This run uses the IHP SG13G2 PDK with a modified .lib file. The gates' delay, capacitance and power values were changed, so the results differ from those of the original IHP SG13G2. The other PDK files (.lef, .gds, wire RC) are unchanged.

===== config.mk =====
export PLATFORM = ihp-sg13g2
export DESIGN_NAME = fwd_hazard_unit
export DESIGN_NICKNAME = d
export VERILOG_FILES = /design/src/rtl/fwd_hazard_unit_pkg.sv /design/src/rtl/fwd_match_prio.sv /design/src/rtl/fwd_hazard_unit.sv
export SDC_FILE = /design/constraint.sdc
export NUM_CORES = 1
export LEC_CHECK = 0
export ABC_AREA = 1
export ABC_CLOCK_PERIOD_IN_PS = 2100
export BUFFER_PORTS_ARGS = -buffer_cell sg13g2_buf_2
export CELL_PAD_IN_SITES_DETAIL_PLACEMENT = 1
export CELL_PAD_IN_SITES_GLOBAL_PLACEMENT = 1
export CORE_UTILIZATION = 41
export DETAILED_ROUTE_END_ITERATION = 10
export GPL_TIMING_DRIVEN = 0
export LIB_FILES = /design/modified/sg13g2_stdcell_typ_1p20V_25C.lib
export PLACE_DENSITY_LB_ADDON = 0.05
export REMOVE_ABC_BUFFERS = 1
export SYNTH_ARGS = -nofsm -noshare
export SYNTH_HDL_FRONTEND = slang
export SYNTH_SLANG_ARGS = --single-unit

===== constraint.sdc =====
create_clock -name clk -period 2.1 [get_ports clk]
set_input_delay 0.42 -clock clk [delete_from_list [all_inputs] [get_ports clk]]
set_output_delay 0.42 -clock clk [all_outputs]
set_load 0.1 [all_outputs]

===== src/rtl/fwd_hazard_unit_pkg.sv =====
`default_nettype none
// ============================================================================
// Module   : fwd_hazard_unit_pkg
// Brief    : Shared types and constants for the EX-stage forwarding unit.
// Revision : 1.0 - initial release
// ============================================================================
package fwd_hazard_unit_pkg;

  // Tracker entries carry addresses zero-extended to this width so that one
  // packed struct type can serve any ADDRESS_LEN up to this value.
  localparam int c_ADDR_MAX = 8;

  // Forward select value meaning "take the operand from the register file".
  localparam int FWD_RF = 0;

  // One producer slot of the tracker: valid, destination address, load flag.
  typedef struct packed {
    logic                  v;
    logic [c_ADDR_MAX-1:0] addr;
    logic                  ld;
  } trk_entry_t;

  // Width of a forward select able to encode 0..stages.
  function automatic int fwd_len(input int stages);
    return $clog2(stages + 1);
  endfunction

endpackage
`default_nettype wire


===== src/rtl/fwd_match_prio.sv =====
`default_nettype none
// ============================================================================
// Module   : fwd_match_prio
// Brief    : Finds the youngest tracker entry whose destination matches one
//            source operand; reports its stage, its load flag and any-hit.
// Revision : 1.0 - initial release
// ============================================================================
module fwd_match_prio
  import fwd_hazard_unit_pkg::*;
#(
  parameter int FWD_STAGES  = 2,
  parameter int FORWARD_LEN = fwd_len(FWD_STAGES)
) (
  input  trk_entry_t [FWD_STAGES:1] entries,
  input  logic [c_ADDR_MAX-1:0]     src_addr,
  input  logic                      src_en,
  output logic [FORWARD_LEN-1:0]    hit_k,
  output logic                      hit_ld,
  output logic                      any_hit
);

  // Scan oldest to youngest so the smallest matching stage overwrites the rest.
  always_comb begin
    hit_k   = FORWARD_LEN'(FWD_RF);
    hit_ld  = 1'b0;
    any_hit = 1'b0;
    for (int k = FWD_STAGES; k >= 1; k--) begin
      if (src_en && entries[k].v && (entries[k].addr == src_addr)) begin
        hit_k   = FORWARD_LEN'(k);
        hit_ld  = entries[k].ld;
        any_hit = 1'b1;
      end
    end
  end

endmodule
`default_nettype wire


===== src/rtl/fwd_hazard_unit.sv =====
`default_nettype none
// ============================================================================
// Module   : fwd_hazard_unit
// Brief    : EX-stage forwarding select and load-use stall generator with a
//            private history of the last FWD_STAGES producers.
// Revision : 1.0 - initial release
// ============================================================================
module fwd_hazard_unit
  import fwd_hazard_unit_pkg::*;
#(
  parameter int ADDRESS_LEN = 5,
  parameter int NUM_SRC     = 2,
  parameter int FWD_STAGES  = 2,
  parameter int LOAD_STAGE  = 2,
  parameter int FORWARD_LEN = fwd_len(FWD_STAGES)
) (
  input  logic                           clk,
  input  logic                           rst,
  input  logic                           ex_valid,
  input  logic [NUM_SRC*ADDRESS_LEN-1:0] ex_rd_addr,
  input  logic [NUM_SRC-1:0]             ex_src_used,
  input  logic                           ex_reg_write,
  input  logic [ADDRESS_LEN-1:0]         ex_wr_addr,
  input  logic                           ex_is_load,
  input  logic                           hold,
  input  logic                           flush,
  output logic [NUM_SRC*FORWARD_LEN-1:0] forward_sel,
  output logic                           stall_ex,
  output logic [FORWARD_LEN-1:0]         stall_cnt
);

  localparam logic [FORWARD_LEN-1:0] c_LOAD_K = FORWARD_LEN'(LOAD_STAGE);

  typedef enum logic [0:0] {
    ST_RUN   = 1'b0,
    ST_STALL = 1'b1
  } state_t;

  trk_entry_t [FWD_STAGES:1]  r_trk;
  trk_entry_t                 w_new;
  state_t                     r_state;
  state_t                     w_state_nxt;

  logic [FORWARD_LEN-1:0]     w_hit_k  [NUM_SRC];
  logic [FORWARD_LEN-1:0]     w_need   [NUM_SRC];
  logic [NUM_SRC-1:0]         w_hit_ld;
  logic [NUM_SRC-1:0]         w_any_hit;
  logic [NUM_SRC-1:0]         w_lu;
  logic [FORWARD_LEN-1:0]     w_cnt;

  // Producer entering stage 1; writes to x0 are never tracked.
  assign w_new.v    = ex_valid & ex_reg_write & (|ex_wr_addr);
  assign w_new.addr = c_ADDR_MAX'(ex_wr_addr);
  assign w_new.ld   = ex_is_load;

  // Per-operand match, select and load-use demand.
  for (genvar i = 0; i < NUM_SRC; i++) begin : g_src
    logic [ADDRESS_LEN-1:0] w_rd;
    logic                   w_en;

    assign w_rd = ex_rd_addr[i*ADDRESS_LEN +: ADDRESS_LEN];
    assign w_en = ex_src_used[i] & ex_valid & (|w_rd);

    fwd_match_prio #(
      .FWD_STAGES  (FWD_STAGES),
      .FORWARD_LEN (FORWARD_LEN)
    ) u_match (
      .entries  (r_trk),
      .src_addr (c_ADDR_MAX'(w_rd)),
      .src_en   (w_en),
      .hit_k    (w_hit_k[i]),
      .hit_ld   (w_hit_ld[i]),
      .any_hit  (w_any_hit[i])
    );

    // Only the youngest match counts: an older, ready producer is no fallback.
    assign w_lu[i]   = w_any_hit[i] & w_hit_ld[i] & (w_hit_k[i] < c_LOAD_K);
    assign w_need[i] = w_lu[i] ? (c_LOAD_K - w_hit_k[i]) : '0;

    assign forward_sel[i*FORWARD_LEN +: FORWARD_LEN] = w_hit_k[i];
  end

  // Longest outstanding load latency across all stalling operands.
  always_comb begin
    w_cnt = '0;
    for (int i = 0; i < NUM_SRC; i++) begin
      if (w_need[i] > w_cnt) begin
        w_cnt = w_need[i];
      end
    end
  end

  assign stall_ex  = |w_lu;
  assign stall_cnt = w_cnt;

  // Producer history: flush beats hold beats stall-bubble beats advance.
  always_ff @(posedge clk) begin
    if (rst) begin
      r_trk <= '0;
    end else if (flush) begin
      for (int k = 1; k <= FWD_STAGES; k++) begin
        r_trk[k].v <= 1'b0;
      end
    end else if (!hold) begin
      for (int k = 2; k <= FWD_STAGES; k++) begin
        r_trk[k] <= r_trk[k-1];
      end
      r_trk[1] <= stall_ex ? trk_entry_t'('0) : w_new;
    end
  end

  // Debug-visible RUN/STALL state register.
  always_ff @(posedge clk) begin
    if (rst) begin
      r_state <= ST_RUN;
    end else begin
      r_state <= w_state_nxt;
    end
  end

  // RUN/STALL next-state follows the combinational stall request.
  always_comb begin
    w_state_nxt = r_state;
    case (r_state)
      ST_RUN:   if (stall_ex && !flush) w_state_nxt = ST_STALL;
      ST_STALL: if (flush || (w_cnt == '0)) w_state_nxt = ST_RUN;
      default:  w_state_nxt = ST_RUN;
    endcase
  end

endmodule
`default_nettype wire


===== ihp-sg13g2_excerpts/config.mk =====
# From ihp-sg13g2/config.mk (excerpt)
# A value set with ?= is a default, which the design's own settings replace.
export DONT_USE_CELLS += \
sg13g2_lgcp_1 \
sg13g2_sighold \
sg13g2_slgcp_1 \
sg13g2_dfrbp_2
export CORE_MARGIN ?= 17.5
export PLACE_DENSITY ?= 0.65
export MIN_ROUTING_LAYER    ?= Metal2
export MAX_ROUTING_LAYER    ?= Metal5

===== ihp-sg13g2_excerpts/tech.lef =====
# From ihp-sg13g2/lef/sg13g2_tech.lef (excerpt)
LAYER Metal1
  TYPE ROUTING ;
  DIRECTION HORIZONTAL ;
  PITCH 0.42 ;
  WIDTH 0.16 ;
END Metal1
LAYER Metal2
  TYPE ROUTING ;
  DIRECTION VERTICAL ;
  PITCH 0.48 ;
  WIDTH 0.20 ;
END Metal2
LAYER Metal3
  TYPE ROUTING ;
  DIRECTION HORIZONTAL ;
  PITCH 0.42 ;
  WIDTH 0.20 ;
END Metal3
LAYER Metal4
  TYPE ROUTING ;
  DIRECTION VERTICAL ;
  PITCH 0.48 ;
  WIDTH 0.20 ;
END Metal4
LAYER Metal5
  TYPE ROUTING ;
  DIRECTION HORIZONTAL ;
  PITCH 0.42 ;
  WIDTH 0.20 ;
END Metal5
# From ihp-sg13g2/lef/sg13g2_stdcell.lef (excerpt)
SITE CoreSite
  CLASS CORE ;
  SIZE 0.48 BY 3.78 ;
END CoreSite

===== ihp-sg13g2_excerpts/setRC.tcl =====
# From ihp-sg13g2/setRC.tcl (excerpt)
# kohm/um and pF/um, for estimates until the routed wires are extracted.
set_layer_rc -layer Metal2 -resistance 2.53519E-03 -capacitance 1.69121E-04
set_layer_rc -layer Metal3 -resistance 1.54329E-03 -capacitance 1.82832E-04
set_layer_rc -layer Metal4 -resistance 6.31424E-04 -capacitance 1.66454E-04
set_layer_rc -layer Metal5 -resistance 6.84051E-04 -capacitance 8.57431E-05
set_wire_rc -signal -resistance 2.07259E-03 -capacitance 1.73072E-04
set_wire_rc -clock -resistance 2.48603E-03 -capacitance 1.44812E-04

===== ihp-sg13g2_excerpts/modified/cells.lib =====
/* Modified .lib (not the original IHP SG13G2 values) */
/* An excerpt, not the whole library; the values are the modified ones that the flow read. Cells:
   for some kinds of gate, the type with the most instances after synthesis (run 1). Some cells of
   the worst setup path after layout (run 1) are included. Some of that path's arcs have their delay
   table, with only the index points near the path's slews and loads. Of an arc's conditions, only
   those that set its delay on the path are kept. The other tables are samples, cut to their first
   index points. Everything else is left out. */
/* /design/modified/sg13g2_stdcell_typ_1p20V_25C.lib (modified) */
library (sg13g2_stdcell_typ_1p20V_25C) {
  delay_model : table_lookup;
  capacitive_load_unit (1,pf);
  leakage_power_unit : "1pW";
  time_unit : "1ns";
  voltage_unit : "1V";
  nom_voltage : 1.2;
  power_lut_template (POWER_7x7ds1) {
    variable_1 : input_transition_time;
    variable_2 : total_output_net_capacitance;
  }
  lu_table_template (TIMING_DELAY_7x7ds1) {
    variable_1 : input_net_transition;
    variable_2 : total_output_net_capacitance;
  }
  power_lut_template (passive_POWER_7x1ds1) {
    variable_1 : input_transition_time;
  }
  cell (sg13g2_a21oi_1) {
    area : 9.072;
    cell_leakage_power : 211.782;
    pin (Y) {
      direction : "output";
      function : "!((A1*A2)+B1)";
      timing () {
        related_pin : "A1";
        timing_sense : negative_unate;
        timing_type : combinational;
        cell_rise (TIMING_DELAY_7x7ds1) {
          index_1 ("0.0186, 0.0966");
          index_2 ("0.001, 0.0234, 0.039");
          values ( \
            "0.0384664, 0.146536, 0.220364", \
            "0.0595712, 0.173153, 0.247328" \
          );
        }
      }
      internal_power () {
        related_pin : "B1";
        rise_power (POWER_7x7ds1) {
          index_1 ("0.0186, 0.0966");
          index_2 ("0.001, 0.0234, 0.039");
          values ( \
            "0.00257959, 0.00309428, 0.0030468", \
            "0.00251122, 0.00280801, 0.00286326" \
          );
        }
      }
    }
    pin (A1) {
      direction : "input";
      capacitance : 0.00337559;
    }
    pin (A2) {
      direction : "input";
      capacitance : 0.00341543;
    }
    pin (B1) {
      direction : "input";
      capacitance : 0.00322368;
    }
  }
  cell (sg13g2_and3_1) {
    area : 12.7008;
    cell_leakage_power : 219.993;
    pin (X) {
      direction : "output";
      function : "(A*B*C)";
      timing () {
        related_pin : "A";
        timing_sense : positive_unate;
        timing_type : combinational;
        cell_rise (TIMING_DELAY_7x7ds1) {
          index_1 ("0.0186, 0.0966, 0.174");
          index_2 ("0.001, 0.0234, 0.039");
          values ( \
            "0.124962, 0.230056, 0.291165", \
            "0.169163, 0.274967, 0.336476", \
            "0.20134, 0.309278, 0.370817" \
          );
        }
      }
    }
    pin (A) {
      direction : "input";
      capacitance : 0.00215536;
    }
    pin (B) {
      direction : "input";
      capacitance : 0.00213725;
    }
    pin (C) {
      direction : "input";
      capacitance : 0.00214411;
    }
  }
  cell (sg13g2_buf_1) {
    area : 7.2576;
    cell_leakage_power : 120.246;
    pin (X) {
      direction : "output";
      function : "A";
    }
    pin (A) {
      direction : "input";
      capacitance : 0.00199178;
    }
  }
  cell (sg13g2_buf_4) {
    area : 14.5152;
    pin (X) {
      direction : "output";
      function : "A";
      timing () {
        related_pin : "A";
        timing_sense : positive_unate;
        timing_type : combinational;
        cell_rise (TIMING_DELAY_7x7ds1) {
          index_1 ("0.0186, 0.0966");
          index_2 ("0.001, 0.0936, 0.156");
          values ( \
            "0.0814921, 0.168443, 0.219068", \
            "0.129446, 0.217757, 0.268119" \
          );
        }
      }
    }
    pin (A) {
      direction : "input";
      capacitance : 0.00325789;
    }
  }
  cell (sg13g2_dfrbpq_1) {
    area : 48.9888;
    cell_leakage_power : 500.306;
    pin (Q) {
      direction : "output";
      function : "IQ";
      timing () {
        related_pin : "CLK";
        timing_sense : non_unate;
        timing_type : rising_edge;
        cell_rise (TIMING_DELAY_7x7ds1) {
          index_1 ("0.0186, 0.0966, 0.174");
          index_2 ("0.001, 0.0234, 0.039");
          values ( \
            "0.196953, 0.279161, 0.333739", \
            "0.244293, 0.327225, 0.381949", \
            "0.276636, 0.359415, 0.414125" \
          );
        }
      }
    }
    pin (CLK) {
      direction : "input";
      capacitance : 0.0025758;
      internal_power () {
        rise_power (passive_POWER_7x1ds1) {
          index_1 ("0.0186, 0.0966, 0.174");
          values ( \
            "0.00994212, 0.00959445, 0.00961821" \
          );
        }
      }
    }
    pin (D) {
      direction : "input";
      capacitance : 0.00132025;
    }
    pin (RESET_B) {
      direction : "input";
      capacitance : 0.00473059;
    }
    ff (IQ,IQN) {
      clear : "RESET_B'";
      clocked_on : "CLK";
      next_state : "D";
    }
  }
  cell (sg13g2_inv_1) {
    area : 5.4432;
    cell_leakage_power : 86.3144;
    pin (Y) {
      direction : "output";
      function : "!(A)";
      timing () {
        related_pin : "A";
        timing_sense : negative_unate;
        timing_type : combinational;
        cell_rise (TIMING_DELAY_7x7ds1) {
          index_1 ("0.0966, 0.174, 0.3294");
          index_2 ("0.001, 0.0234, 0.039");
          values ( \
            "0.0537751, 0.171962, 0.232662", \
            "0.0667701, 0.217391, 0.28517", \
            "0.0829575, 0.287667, 0.373159" \
          );
        }
      }
    }
    pin (A) {
      direction : "input";
      capacitance : 0.00232263;
    }
  }
  cell (sg13g2_nand2_1) {
    area : 7.2576;
    cell_leakage_power : 82.0581;
    pin (Y) {
      direction : "output";
      function : "!(A*B)";
    }
    pin (A) {
      direction : "input";
      capacitance : 0.00331882;
    }
    pin (B) {
      direction : "input";
      capacitance : 0.00342484;
    }
  }
  cell (sg13g2_nand2_2) {
    area : 10.8864;
    pin (Y) {
      direction : "output";
      function : "!(A*B)";
      timing () {
        related_pin : "A";
        timing_sense : negative_unate;
        timing_type : combinational;
        cell_fall (TIMING_DELAY_7x7ds1) {
          index_1 ("0.0186, 0.0966, 0.174");
          index_2 ("0.001, 0.0468, 0.078");
          values ( \
            "0.029147, 0.134911, 0.204734", \
            "0.0510974, 0.178379, 0.249051", \
            "0.0634824, 0.216135, 0.291142" \
          );
        }
      }
    }
    pin (A) {
      direction : "input";
      capacitance : 0.00643036;
    }
    pin (B) {
      direction : "input";
      capacitance : 0.0065701;
    }
  }
  cell (sg13g2_nor2_1) {
    area : 7.2576;
    cell_leakage_power : 73.8019;
    pin (Y) {
      direction : "output";
      function : "!(A+B)";
      timing () {
        related_pin : "B";
        timing_sense : negative_unate;
        timing_type : combinational;
        cell_rise (TIMING_DELAY_7x7ds1) {
          index_1 ("0.0186, 0.0966");
          index_2 ("0.001, 0.0234");
          values ( \
            "0.0396969, 0.18803", \
            "0.0653165, 0.227571" \
          );
        }
      }
    }
    pin (A) {
      direction : "input";
      capacitance : 0.00249336;
    }
    pin (B) {
      direction : "input";
      capacitance : 0.00239363;
    }
  }
  cell (sg13g2_o21ai_1) {
    area : 9.072;
    cell_leakage_power : 113.976;
    pin (Y) {
      direction : "output";
      function : "!((A1+A2)*B1)";
      timing () {
        related_pin : "A1";
        timing_sense : negative_unate;
        timing_type : combinational;
        cell_rise (TIMING_DELAY_7x7ds1) {
          index_1 ("0.0186, 0.0966, 0.174");
          index_2 ("0.001, 0.0234");
          values ( \
            "0.0888992, 0.297424", \
            "0.126813, 0.340523", \
            "0.151466, 0.377407" \
          );
        }
      }
    }
    pin (A1) {
      direction : "input";
      capacitance : 0.00293325;
    }
    pin (A2) {
      direction : "input";
      capacitance : 0.00290632;
    }
    pin (B1) {
      direction : "input";
      capacitance : 0.00279238;
    }
  }
  cell (sg13g2_tiehi) {
    area : 7.2576;
    cell_leakage_power : 53.4208;
    pin (L_HI) {
      direction : "output";
      function : "1";
    }
  }
  cell (sg13g2_xnor2_1) {
    area : 14.5152;
    cell_leakage_power : 354.476;
    pin (Y) {
      direction : "output";
      function : "!(A^B)";
      timing () {
        related_pin : "A";
        timing_sense : positive_unate;
        timing_type : combinational;
        when : "B";
        cell_rise (TIMING_DELAY_7x7ds1) {
          index_1 ("0.0186, 0.0966, 0.174");
          index_2 ("0.001, 0.0234");
          values ( \
            "0.0875098, 0.169084", \
            "0.124692, 0.207448", \
            "0.150126, 0.234215" \
          );
        }
      }
      internal_power () {
        related_pin : "B";
        rise_power (POWER_7x7ds1) {
          index_1 ("0.0186, 0.0966, 0.174");
          index_2 ("0.001, 0.0234");
          values ( \
            "0.00692055, 0.00689179", \
            "0.0066272, 0.00676435", \
            "0.00663205, 0.00677648" \
          );
        }
      }
    }
    pin (A) {
      direction : "input";
      capacitance : 0.00500339;
    }
    pin (B) {
      direction : "input";
      capacitance : 0.0045286;
    }
  }
}

# results with the modified .lib
Word level (Yosys, flattened, before mapping)
Index checks and enable logic that the tools add are counted.

Memories kept: 0. Output and inout port bits: 7. Input bits: 24. Logic and storage cells: 59. Flip-flop bits (word level): 20. Memory bits (read-only): 0. Bits in writable memories: 0. Latch bits: 0.

$lt $le $gt $ge: 4. Multipliers: 0. Add/subtract/negate cells: 2. Reduce and logical (&&, ||, !) cells: 14. Equal/unequal tests: 4. Shift-type cells: 0. Divide/modulo/power cells: 0. Bitwise gates (word level): 12. Mux-type cells: 17.

Operator list (count): $eq A8 B5 Y1 (4); $mux W2 (8); $reduce_or A5 Y1 (3); $and A1 B1 Y1 (10); $mux W10 (1); $logic_and A1 B1 Y1 (8); $mux W1 (8); $lt A2 B2 Y1 const B (2); $reduce_or A2 Y1 (2); $sub A2 B2 Y2 const A (2); $gt A2 B1 Y1 const B (1); $gt A2 B2 Y1 (1); $not A1 Y1 (2); $reduce_and A2 Y1 (1).

Depth between registers and ports, before layout
Gate-level depths: netlist (run 1).

Depth after elaboration: 13. Gate-level depth with buffers: 9. Gate-level depth less buffers: 9.

Cells and area by module
From an unflattened synthesis (run 1), not the netlist that was laid out.

Cell total of the unflattened synthesis: 197. Area, all modules: 2313.4 um2.

By module, submodules not included: fwd_hazard_unit (sequential area each 685.8 um2, times used 1, area each 1304.6 um2, cells an instance 89); fwd_match_prio (sequential area each 0.0 um2, times used 2, area each 504.4 um2, cells an instance 54).

Worst setup path after synthesis (run 1)
Ideal clock, no wire load.

Path kind: input to output. Start: input port ex_rd_addr[9]. End: output port forward_sel[3]. Cell stages on the path: 5. Slack: -0.199 ns. Data required time: 1.680 ns. Path buffers: 0. Arrival: 1.879 ns. Cell sequence: nor3_1 > a21oi_1 > nand3_1 > inv_1 > nor2_1.

Word-level cells in the longest chain between the ends: 6. Elaborated cells between the ends (all ways): 10. Those cells by class: eq/ne: 2; mux: 2; bitwise: 1; reduce/logical: 5.

RTL lines: start: declaration (RTL line fwd_hazard_unit.sv:20) `input logic [NUM_SRC*ADDRESS_LEN-1:0] ex_rd_addr,`; $reduce_or A5 Y1 (RTL line fwd_hazard_unit.sv:62) `assign w_en = ex_src_used[i] & ex_valid & (|w_rd);`; $and A1 B1 Y1 (RTL line fwd_hazard_unit.sv:62); $logic_and A1 B1 Y1 (2 in a row) (RTL line fwd_match_prio.sv:28) `if (src_en && entries[k].v && (entries[k].addr == src_addr)) begin`; $mux W2 (RTL line fwd_match_prio.sv:28); $mux W2 (*) (RTL line fwd_match_prio.sv:28); end: declaration (RTL line fwd_hazard_unit.sv:27) `output logic [NUM_SRC*FORWARD_LEN-1:0] forward_sel,`.

Mark *: on every way between the ends. The rest lies on a longest branch, timed or not.

Worst setup path in the final report (run 1)
Start: register r_trk[1] (netlist name). End: output port stall_cnt[0].

Word-level cells in the longest chain between the ends: 10. Elaborated cells between the ends (all ways): 24. Those cells by class: add/sub: 2; order compare: 4; eq/ne: 2; mux: 10; bitwise: 4; reduce/logical: 2.

RTL lines: start: declaration (RTL line fwd_hazard_unit.sv:39) `trk_entry_t [FWD_STAGES:1] r_trk;`; start signal: indexed assignment (RTL line fwd_hazard_unit.sv:106) `r_trk[k] <= r_trk[k-1];`; $eq A8 B5 Y1 (RTL line fwd_match_prio.sv:28); $logic_and A1 B1 Y1 (RTL line fwd_match_prio.sv:28); $mux W2 / $mux W1 (equally long branches) (RTL line fwd_match_prio.sv:28); $lt A2 B2 Y1 / $and A1 B1 Y1 (equally long branches) (RTL line fwd_hazard_unit.sv:77) `assign w_lu[i] = w_any_hit[i] & w_hit_ld[i] & (w_hit_k[i] < c_LOAD_K);`; $and A1 B1 Y1 (RTL line fwd_hazard_unit.sv:77); $mux W2 (RTL line fwd_hazard_unit.sv:78) `assign w_need[i] = w_lu[i] ? (c_LOAD_K - w_hit_k[i]) : '0;`; $gt A2 B1 Y1 (RTL line fwd_hazard_unit.sv:87) `if (w_need[i] > w_cnt) begin`; $mux W2 (RTL line fwd_hazard_unit.sv:87); $gt A2 B2 Y1 (RTL line fwd_hazard_unit.sv:87); $mux W2 (*) (RTL line fwd_hazard_unit.sv:87); end: declaration (RTL line fwd_hazard_unit.sv:29) `output logic [FORWARD_LEN-1:0] stall_cnt`.

Marks and branches as above.

Use of the excerpt's cells after synthesis (run 1)
Instances and area: a21oi_1 (count 19, total area 172.4 um2); nand2_1 (count 17, total area 123.4 um2); dfrbpq_1 (count 13, total area 636.9 um2); nor2_1 (count 12, total area 87.1 um2); o21ai_1 (count 11, total area 99.8 um2); xnor2_1 (count 10, total area 145.2 um2); inv_1 (count 10, total area 54.4 um2); buf_1 (count 5, total area 36.3 um2); and3_1 (count 2, total area 25.4 um2); nand2_2 (count 1, total area 10.9 um2); tiehi (count 1, total area 7.3 um2); other types (11) (count 26, total area 257.6 um2); total (count 127, total area 1656.5 um2).

Slew, load and delay along the final worst setup path (run 1)
Extracted parasitics: loads include the wires, and delays are computed at the effective capacitance, not at the whole load.

Path kind: register to output. Launch clock arrival: 0.1914 ns.

Arc by arc: dfrbpq_1 (arc CLK -> Q, edge in and out rise -> rise, input wire delay 0.0000 ns, input transition 0.0802 ns, load 0.0256 pF, arc delay 0.3246 ns); xnor2_1 (arc A -> Y, edge in and out rise -> rise, input wire delay 0.0006 ns, input transition 0.1383 ns, load 0.0050 pF, arc delay 0.1533 ns); nand2_1 (arc B -> Y, edge in and out rise -> fall, input wire delay 0.0000 ns, input transition 0.0962 ns, load 0.0028 pF, arc delay 0.0715 ns); nor2_1 (arc B -> Y, edge in and out fall -> rise, input wire delay 0.0000 ns, input transition 0.0425 ns, load 0.0039 pF, arc delay 0.0672 ns); nand3_1 (arc A -> Y, edge in and out rise -> fall, input wire delay 0.0000 ns, input transition 0.0598 ns, load 0.0114 pF, arc delay 0.1296 ns); nand2_1 (arc A -> Y, edge in and out fall -> rise, input wire delay 0.0001 ns, input transition 0.1240 ns, load 0.0100 pF, arc delay 0.0894 ns); nand2_2 (arc A -> Y, edge in and out rise -> fall, input wire delay 0.0002 ns, input transition 0.0707 ns, load 0.0378 pF, arc delay 0.1398 ns); inv_1 (arc A -> Y, edge in and out fall -> rise, input wire delay 0.0005 ns, input transition 0.1338 ns, load 0.0081 pF, arc delay 0.1026 ns); buf_4 (arc A -> X, edge in and out rise -> rise, input wire delay 0.0000 ns, input transition 0.0807 ns, load 0.1045 pF, arc delay 0.2154 ns).

Arrival: 1.4880 ns. Data required time: 1.6800 ns. Slack: 0.1920 ns.

# results with the modified .lib
==> qor.yml, run 1 <==
status:
  outcome: "completed"
sta:
  rsz0062_at_grt: "true"
  report.final.slew_viol_count: 0
  worst_slew_pin_slew_ns: 0.249
  setup_viol: 0
  fin_crit_ns: 1.91
  max_slew_margin_pct: 90.1
  drv_fanout: 0
  fin_worst_skew_ns: 0.00899
  post-route-period-util_pct: 90.9
  timing.fmax_mhz: 524
  finalHoldViolations: 0
  fin_ws_ns: 0.192
floorplan:
  fp.dieW_um: 98.6
  io_pins: 31
  rows: 16
  die_h_um: 98.6
  design.die.area_um2: 9720
  core_um2: 3800
  start_util_pct: 43.6
  tap_cells: 0
power:
  switching_share_pct: 21.3
  seq_power_share_pct: 68.3
  p_per_area_nw_per_um2: 229
  share_comb_of_total_power_pct: 15.3
  p_clk_share_pct: 16.4
  total_power_uw: 470
  p_int_uw: 370
  p_leak_uw: 0.0983
  ir_worst_vdd_uv: 3150
  switching_power_uw: 100
yosys:
  yosysUniqueCellTypes: 22
  ys.flop_type: "dfrbpq_1"
  yosysWarningCount: 1
  synth_comb_area_leader: "simple AND/OR/NAND/NOR gates"
  synth.avg_cell_area_um2: 13.0
  synth_cells: 127
  synth-seq-area-share_pct: 38.4
  synthMuxAreaShare_pct: 0
  synthSimpleGateAreaFrac_pct: 26.5
  synth_top_area_share_pct: 38.4
  synth_compound_area_share_pct: 16.4
  synth_seq_cells: 13
  synth_top_area_cell: "dfrbpq_1"
  synth_area_leaders: "dfrbpq_1, a21oi_1, xnor2_1"
  synthMostInstantiatedCell: "a21oi_1"
  synth_area_um2: 1660
  synthXorXnorAreaFrac_pct: 11.4
  synthTopCellsByCount: "a21oi_1, nand2_1, dfrbpq_1, nor2_1, o21ai_1"
clock_network:
  clkTransAtPathRegs_ns: 0.09
  clock-root-buffer: "buf_2"
  cts_sinks: 13
  clk_latency_ns: 0.20
  post_cts_resized: 0
  cts_buffers: 3
  htree_levels: 1
  cts_tree: "done"
  holdBufCountCts: 0
  clock_path_buffers: 2
  post-cts-setup-buffers: 0
global_routing:
  antenna_found_initial: 0
  grt_usage_pct: 5.90
  grt_pass1_vias: 1002
  grt_pass1_wl_mm: 6.13
  overflow: 0
  grt_max_degree: 9
cells_and_area:
  reg_top3: "r_trk x13"
  largest_reg_flops: 13
  multi_input_area_um2: 900
  diodes: 0
  n_fill_cell: 290
  instances_no_fill: 172
  largest_register: "r_trk"
  regArea_um2: 640
  utilization_pct: 54.0
  synthToLayoutAreaGrowth_pct: 24.0
  drive_gt1_share_pct: 22.1
  num-nets-final: 197
place:
  dp_cells: 168
  dp_hpwl_mm: 3.20
  dp_slack_ns: 0.151
  io_buffers: 29
  gp_congestion: 0.516
setup_path:
  path_cells: "xnor2_1 > nand2_1 > nor2_1 > nand3_1 > nand2_1 > nand2_2 > inv_1 > buf_4"
  end_kind: "primary output"
  cp.required_ns: 1.68
  r2r_slack_ns: 0.87
  max_stage_delay_ns: 0.32
  slowest_stage: "dfrbpq_1"
  crit_fanout: 8
  worst-path-buf-inv: 2
  worstPathArrival_ns: 1.49
  critPathTopFamily: "simple AND/OR/NAND/NOR gates"
  path_common_cell: "nand2_1"
  worstSetupStartpointType: "register"
  critical_path_class: "register to primary output"
detailed_routing:
  firstDrtPassIters: 4
  routed_wl_mm: 3.73
  first_iter_violations: 35
  vias_per_cell: 5.11
  ant_nets: 0
  vias: 879
  drcViolationCount: 0
  wl_per_cell_um: 21.7
run:
  maxCapViolCount: 0
hold_path:
  min_path_type: "input pin to register"
kinds of logic (layout without fill, tap and decap cells):
family	count (synthesis)	after routing
AO/OA/AOI/OAI	30	30
XOR/XNOR	13	13
buffers and inverters	17	50
flip-flops	13	13
other	2	14
AND/OR/NAND/NOR	52	52
through the flow:
step,hold WS (ns),TNS (ns),instance area (um^2)
6_report,0.394,0,2050
5_1_grt,0.373,-0.0455,2050
4_1_cts,0.387,0,2040
3_5_place_dp,0.371,0,2010
3_3_place_gp,0.348,0,1970
2_1_floorplan,0.331,-0.479,1710
cell usage in the layout (no fill, tap or decap):
master | Yosys | routed
nand3_1 | 2 | 2
dfrbpq_1 | 13 | 11
nand2_2 | 1 | 1
a21oi_1 | 19 | 19
buf_2 | 0 | 30
inv_1 | 10 | 11
dfrbpq_2 | 0 | 2
and3_1 | 2 | 2
inv_2 | 2 | 2
nor4_1 | 1 | 1
nand4_1 | 2 | 2
buf_1 | 5 | 5
nor2b_1 | 3 | 3
tiehi | 1 | 13
nor3_1 | 5 | 5
tielo | 1 | 1
nor2_2 | 1 | 1
buf_4 | 0 | 2
nand3b_1 | 1 | 1
nand2_1 | 17 | 17
nor2_1 | 12 | 12
o21ai_1 | 11 | 11
nand2b_1 | 5 | 5
xnor2_1 | 10 | 10
xor2_1 | 3 | 3
area by class of cell:
class	count	share of cell area, %
clock buffer	3	1.33
tie	14	4.95
inverter	12	3.36
clock inverter	1	0.265
timing repair buffer	34	15.1
sequential	13	31.2
multi-input combinational	95	43.8
worst register-to-register path, stage delays in order, from the launching register on:
cell	delay, ns
dfrbpq_1	0.32
xnor2_1	0.15
nand2_1	0.07
nor2_1	0.07
nand3_1	0.13
nand2_1	0.09
nand2_2	0.14
nand2_1	0.07
a21oi_1	0.05
layer usage:
layer / up-vias / GRT usage [%] / wire length [um]
Metal1: 497 / - / -
Metal2: 380 / 15.7 / 2050
Metal3: 2 / 8.82 / 1640
Metal4: 0 / 0 / 36
Metal5: - / 0 / 0
power by group through the flow:
stage	clock network (uW)	logic [uW]	registers, uW
2_1_floorplan	0	42.0	325
3_3_place_gp	0	67.2	328
3_5_place_dp	0	71.0	328
4_1_cts	80.9	71.3	320
5_1_grt	89.8	81.2	322
6_report	77.1	72.1	321
final timing paths:
check	from	to	cells after the start
hold / removal	ex_wr_addr[3]	r_trk[4]$_SDFFE_PP0P_	3
setup / recovery	r_trk[1]$_SDFFE_PP0P_	stall_cnt[0]	8
hold reg to reg	r_trk[9]$_SDFFE_PP0N_	r_trk[19]$_SDFFE_PP0N_	2
setup reg to reg	r_trk[1]$_SDFFE_PP0P_	r_trk[2]$_SDFFE_PP0P_	8
No activity file was read; power rests on OpenSTA's default activity.
==> run 2: changes to the inputs <==
--- a/config.mk
+++ b/config.mk
@@ -5,12 +5,12 @@
 export SDC_FILE = /design/constraint.sdc
 export NUM_CORES = 1
 export LEC_CHECK = 0
-export ABC_AREA = 1
 export ABC_CLOCK_PERIOD_IN_PS = 2100
 export BUFFER_PORTS_ARGS = -buffer_cell sg13g2_buf_2
 export CELL_PAD_IN_SITES_DETAIL_PLACEMENT = 1
 export CELL_PAD_IN_SITES_GLOBAL_PLACEMENT = 1
-export CORE_UTILIZATION = 41
+export CORE_UTILIZATION = 43
+export CTS_CLUSTER_SIZE = 8
 export DETAILED_ROUTE_END_ITERATION = 10
 export GPL_TIMING_DRIVEN = 0
 export LIB_FILES = /design/modified/sg13g2_stdcell_typ_1p20V_25C.lib
# results with the modified .lib
==> run 2 against run 1 <==
Sequential cell count unchanged; first-iteration DRC count decreased by 31%; worst hold slack improved by 0.0093 ns; critical path depth decreased by 2; global-route usage decreased by 0.14 points; routed wire length increased by 3.3%; critical endpoint is now forward_sel[3]; critical path type is now input pin to primary output.
==> qor.yml, run 2 <==
clock_network:
  clk_latency_ns: 0.19  # about the same
  post_cts_resized: 0  # unchanged
  cts_tree: "done"
  htree_levels: 1  # unchanged
  post-cts-setup-buffers: 0  # unchanged
  cts_sinks: 13  # unchanged
  clock_path_buffers: 2  # unchanged
  clkTransAtPathRegs_ns: 0.08  # about the same
  holdBufCountCts: 0  # unchanged
  clock-root-buffer: "buf_2"
  cts_buffers: 3  # unchanged
setup_path:
  crit_fanout: 3  # -5
  reg2regPathDepth: 5  # -3
  critPathTopFamily: "simple AND/OR/NAND/NOR gates"
  rr_startpoint: "r_trk[1]$_SDFFE_PP0P_"
  end_kind: "primary output"
  path_depth: 6  # -2
  worst-path-buf-inv: 2  # unchanged
  r2r_slack_ns: 0.75  # -0.12 ns
  path_cells: "buf_2 > xor2_1 > nor4_1 > nand4_1 > nor3_1 > buf_2"
  rr_endpoint: "r_trk[1]$_SDFFE_PP0P_"
  worstPathArrival_ns: 1.46  # -0.03 ns
  max_stage_delay_ns: 0.28  # -0.04 ns
  critical_path_class: "input pin to primary output"
  path_common_cell: "buf_2"
  slowest_stage: "buf_2"
  cp.required_ns: 1.68  # about the same
  worstSetupStartpointType: "input pin"
sta:
  setup_viol: 0  # unchanged
  drv_fanout: 0  # unchanged
  report.final.slew_viol_count: 0  # unchanged
  fin_ws_ns: 0.217  # +0.0246 ns
  fin_worst_skew_ns: 0.00572  # -0.00327 ns
  worst_slew_pin_slew_ns: 0.251  # +0.00202 ns
  fin_crit_ns: 1.88  # -0.0246 ns
  timing.fmax_mhz: 531  # +1.3%
  max_slew_margin_pct: 90.0  # about the same
  rsz0062_at_grt: "false"
  post-route-period-util_pct: 89.7  # -1.2 points
  finalHoldViolations: 0  # unchanged
yosys:
  yosysUniqueCellTypes: 26  # +18%
  ys.flop_type: "dfrbpq_1"
  synth-seq-area-share_pct: 37.2  # -1.2 points
  synth_area_um2: 1710  # +3.3%
  synth_cells: 118  # -7.1%
  synthTopCellsByCount: "nand2_1, dfrbpq_1, xor2_1, a21oi_1, nor3_1"
  synth_top_area_share_pct: 37.2  # -1.2 points
  synthMostInstantiatedCell: "nand2_1"
  synth_area_leaders: "dfrbpq_1, xor2_1, nand2_1"
  synth.avg_cell_area_um2: 14.5  # +11%
  synth_seq_cells: 13  # unchanged
  yosysWarningCount: 1  # unchanged
  synth_top_area_cell: "dfrbpq_1"
power:
  p_leak_uw: 0.0938  # -4.5%
  p_clk_share_pct: 16.8  # +0.4 points
  seq_power_share_pct: 68.8  # +0.5 points
  switching_power_uw: 91.7  # -8.4%
  p_int_uw: 360  # -2.7%
  switching_share_pct: 20.3  # -1.0 points
  share_comb_of_total_power_pct: 14.4  # -0.9 points
  ir_worst_vdd_uv: 1330  # -58%
  p_per_area_nw_per_um2: 216  # -5.7%
global_routing:
  grt_pass1_vias: 986  # -1.6%
  antenna_found_initial: 0  # unchanged
  grt_max_degree: 9  # unchanged
  overflow: 0  # unchanged
  grt_usage_pct: 5.77  # -0.14 points
  grt_pass1_wl_mm: 6.08  # -0.83%
detailed_routing:
  routed_wl_mm: 3.85  # +3.3%
  first_iter_violations: 24  # -31%
  firstDrtPassIters: 4  # unchanged
  ant_nets: 0  # unchanged
  drcViolationCount: 0  # unchanged
  vias_per_cell: 5.43  # +6.2%
  wl_per_cell_um: 23.6  # +9.0%
  vias: 885  # +0.68%
cells_and_area:
  final_cell_mix: "buf_2, nand2_1, xor2_1, dfrbpq_1, tiehi"
  fin_area_um2: 2090  # +1.9%
  drive_gt1_share_pct: 22.7  # +0.61 points
  largest_register: "r_trk"
  largest_reg_flops: 13  # unchanged
  instances_no_fill: 163  # -5.2%
  synthToLayoutAreaGrowth_pct: 22.4
  mostFrequentLayoutCell: "buf_2"
  n_fill_cell: 289  # -0.34%
  utilization_pct: 55.5  # +1.5 points
  num-nets-final: 188  # -4.6%
  reg_top3: "r_trk x13"
  diodes: 0  # unchanged
hold_path:
  holdPathStages: 2  # -1
  worstHoldStart: "r_trk[14]$_SDFFE_PP0P_"
  min_path_type: "register to register"
  holdPathEnd: "r_trk[14]$_SDFFE_PP0P_"
place:
  gp_congestion: 0.487  # -5.6%
  postPlaceCellArea_um2: 2060  # +2.7%
  dp_hpwl_mm: 3.29  # +2.7%
  io_buffers: 29  # unchanged
  dp_slack_ns: 0.228  # +0.0771 ns
  dp_cells: 159  # -5.4%
floorplan:
  core_um2: 3770  # -0.76%
  fp.dieW_um: 98.1  # -0.49%
  start_util_pct: 45.3  # +1.8 points
  io_pins: 31  # unchanged
  tap_cells: 0  # unchanged
  die_h_um: 98.1  # -0.49%
  design.die.area_um2: 9620  # -0.98%
  rows: 16  # unchanged
run:
  maxCapViolCount: 0  # unchanged
status:
  outcome: "completed"
run 2: stage by stage:
| stage | hold WS [ns] | total power (uW) | TNS (ns) |
|---|---|---|---|
| floorplan | 0.344 | 351 | -2.91 |
| global placement | 0.357 | 379 | 0 |
| detailed placement | 0.378 | 383 | 0 |
| CTS | 0.407 | 453 | 0 |
| global route | 0.431 | 472 | 0 |
| finish | 0.403 | 452 | 0 |
run 2: metal layers:
layer   vias up  track usage, %  wire (um)
Metal1      491               -          -
Metal2      388            15.4       2300
Metal3        6            8.55       1530
Metal4        0               0         21
Metal5        -               0          0
run 2: cell type report:
class,instances,area (um^2),area share [%]
Timing Repair Buffer,34,299,14.3
Multi-Input combinational cell,95,1010,48.1
Inverter,3,16.3,0.780
Clock buffer,3,27.2,1.30
Tie cell,14,102,4.85
Clock inverter,1,5.44,0.260
Sequential cell,13,637,30.4
run 2: how the worst max path moves through the flow:
stage | startpoint | endpoint
final | ex_rd_addr[5] | forward_sel[3]
after floorplan | ex_rd_addr[8] | forward_sel[3]
after global routing | r_trk[1]$_SDFFE_PP0P_ | stall_ex
after CTS | r_trk[1]$_SDFFE_PP0P_ | stall_ex
after detailed placement | ex_rd_addr[5] | forward_sel[3]
after global placement | ex_rd_addr[7] | forward_sel[3]
run 2: power by group through the flow:
stage               Combinational [uW]  Sequential [uW]  Clock, uW
global route                      73.0              311       87.9
finish                            65.2              311       75.7
CTS                               64.6              311       77.8
global placement                  60.5              318          0
floorplan                         35.1              316          0
detailed placement                64.3              319          0
run 2: cells by family (layout without fill, tap and decap cells):
family	after synthesis	in the layout	synth area share, %
simple gates	61	61	33.8
buf+inv	8	41	3.08
mux	1	1	1.06
xor+xnor	18	18	15.3
compound gates	15	15	8.69
flops	13	13	37.2
other cells	2	14	0.848
run 2: tightest hold or removal path, cell delays in order (launching register included):
cell and delay (ns):
dfrbpq_1 0.28, nand2_1 0.05, a21oi_1 0.05
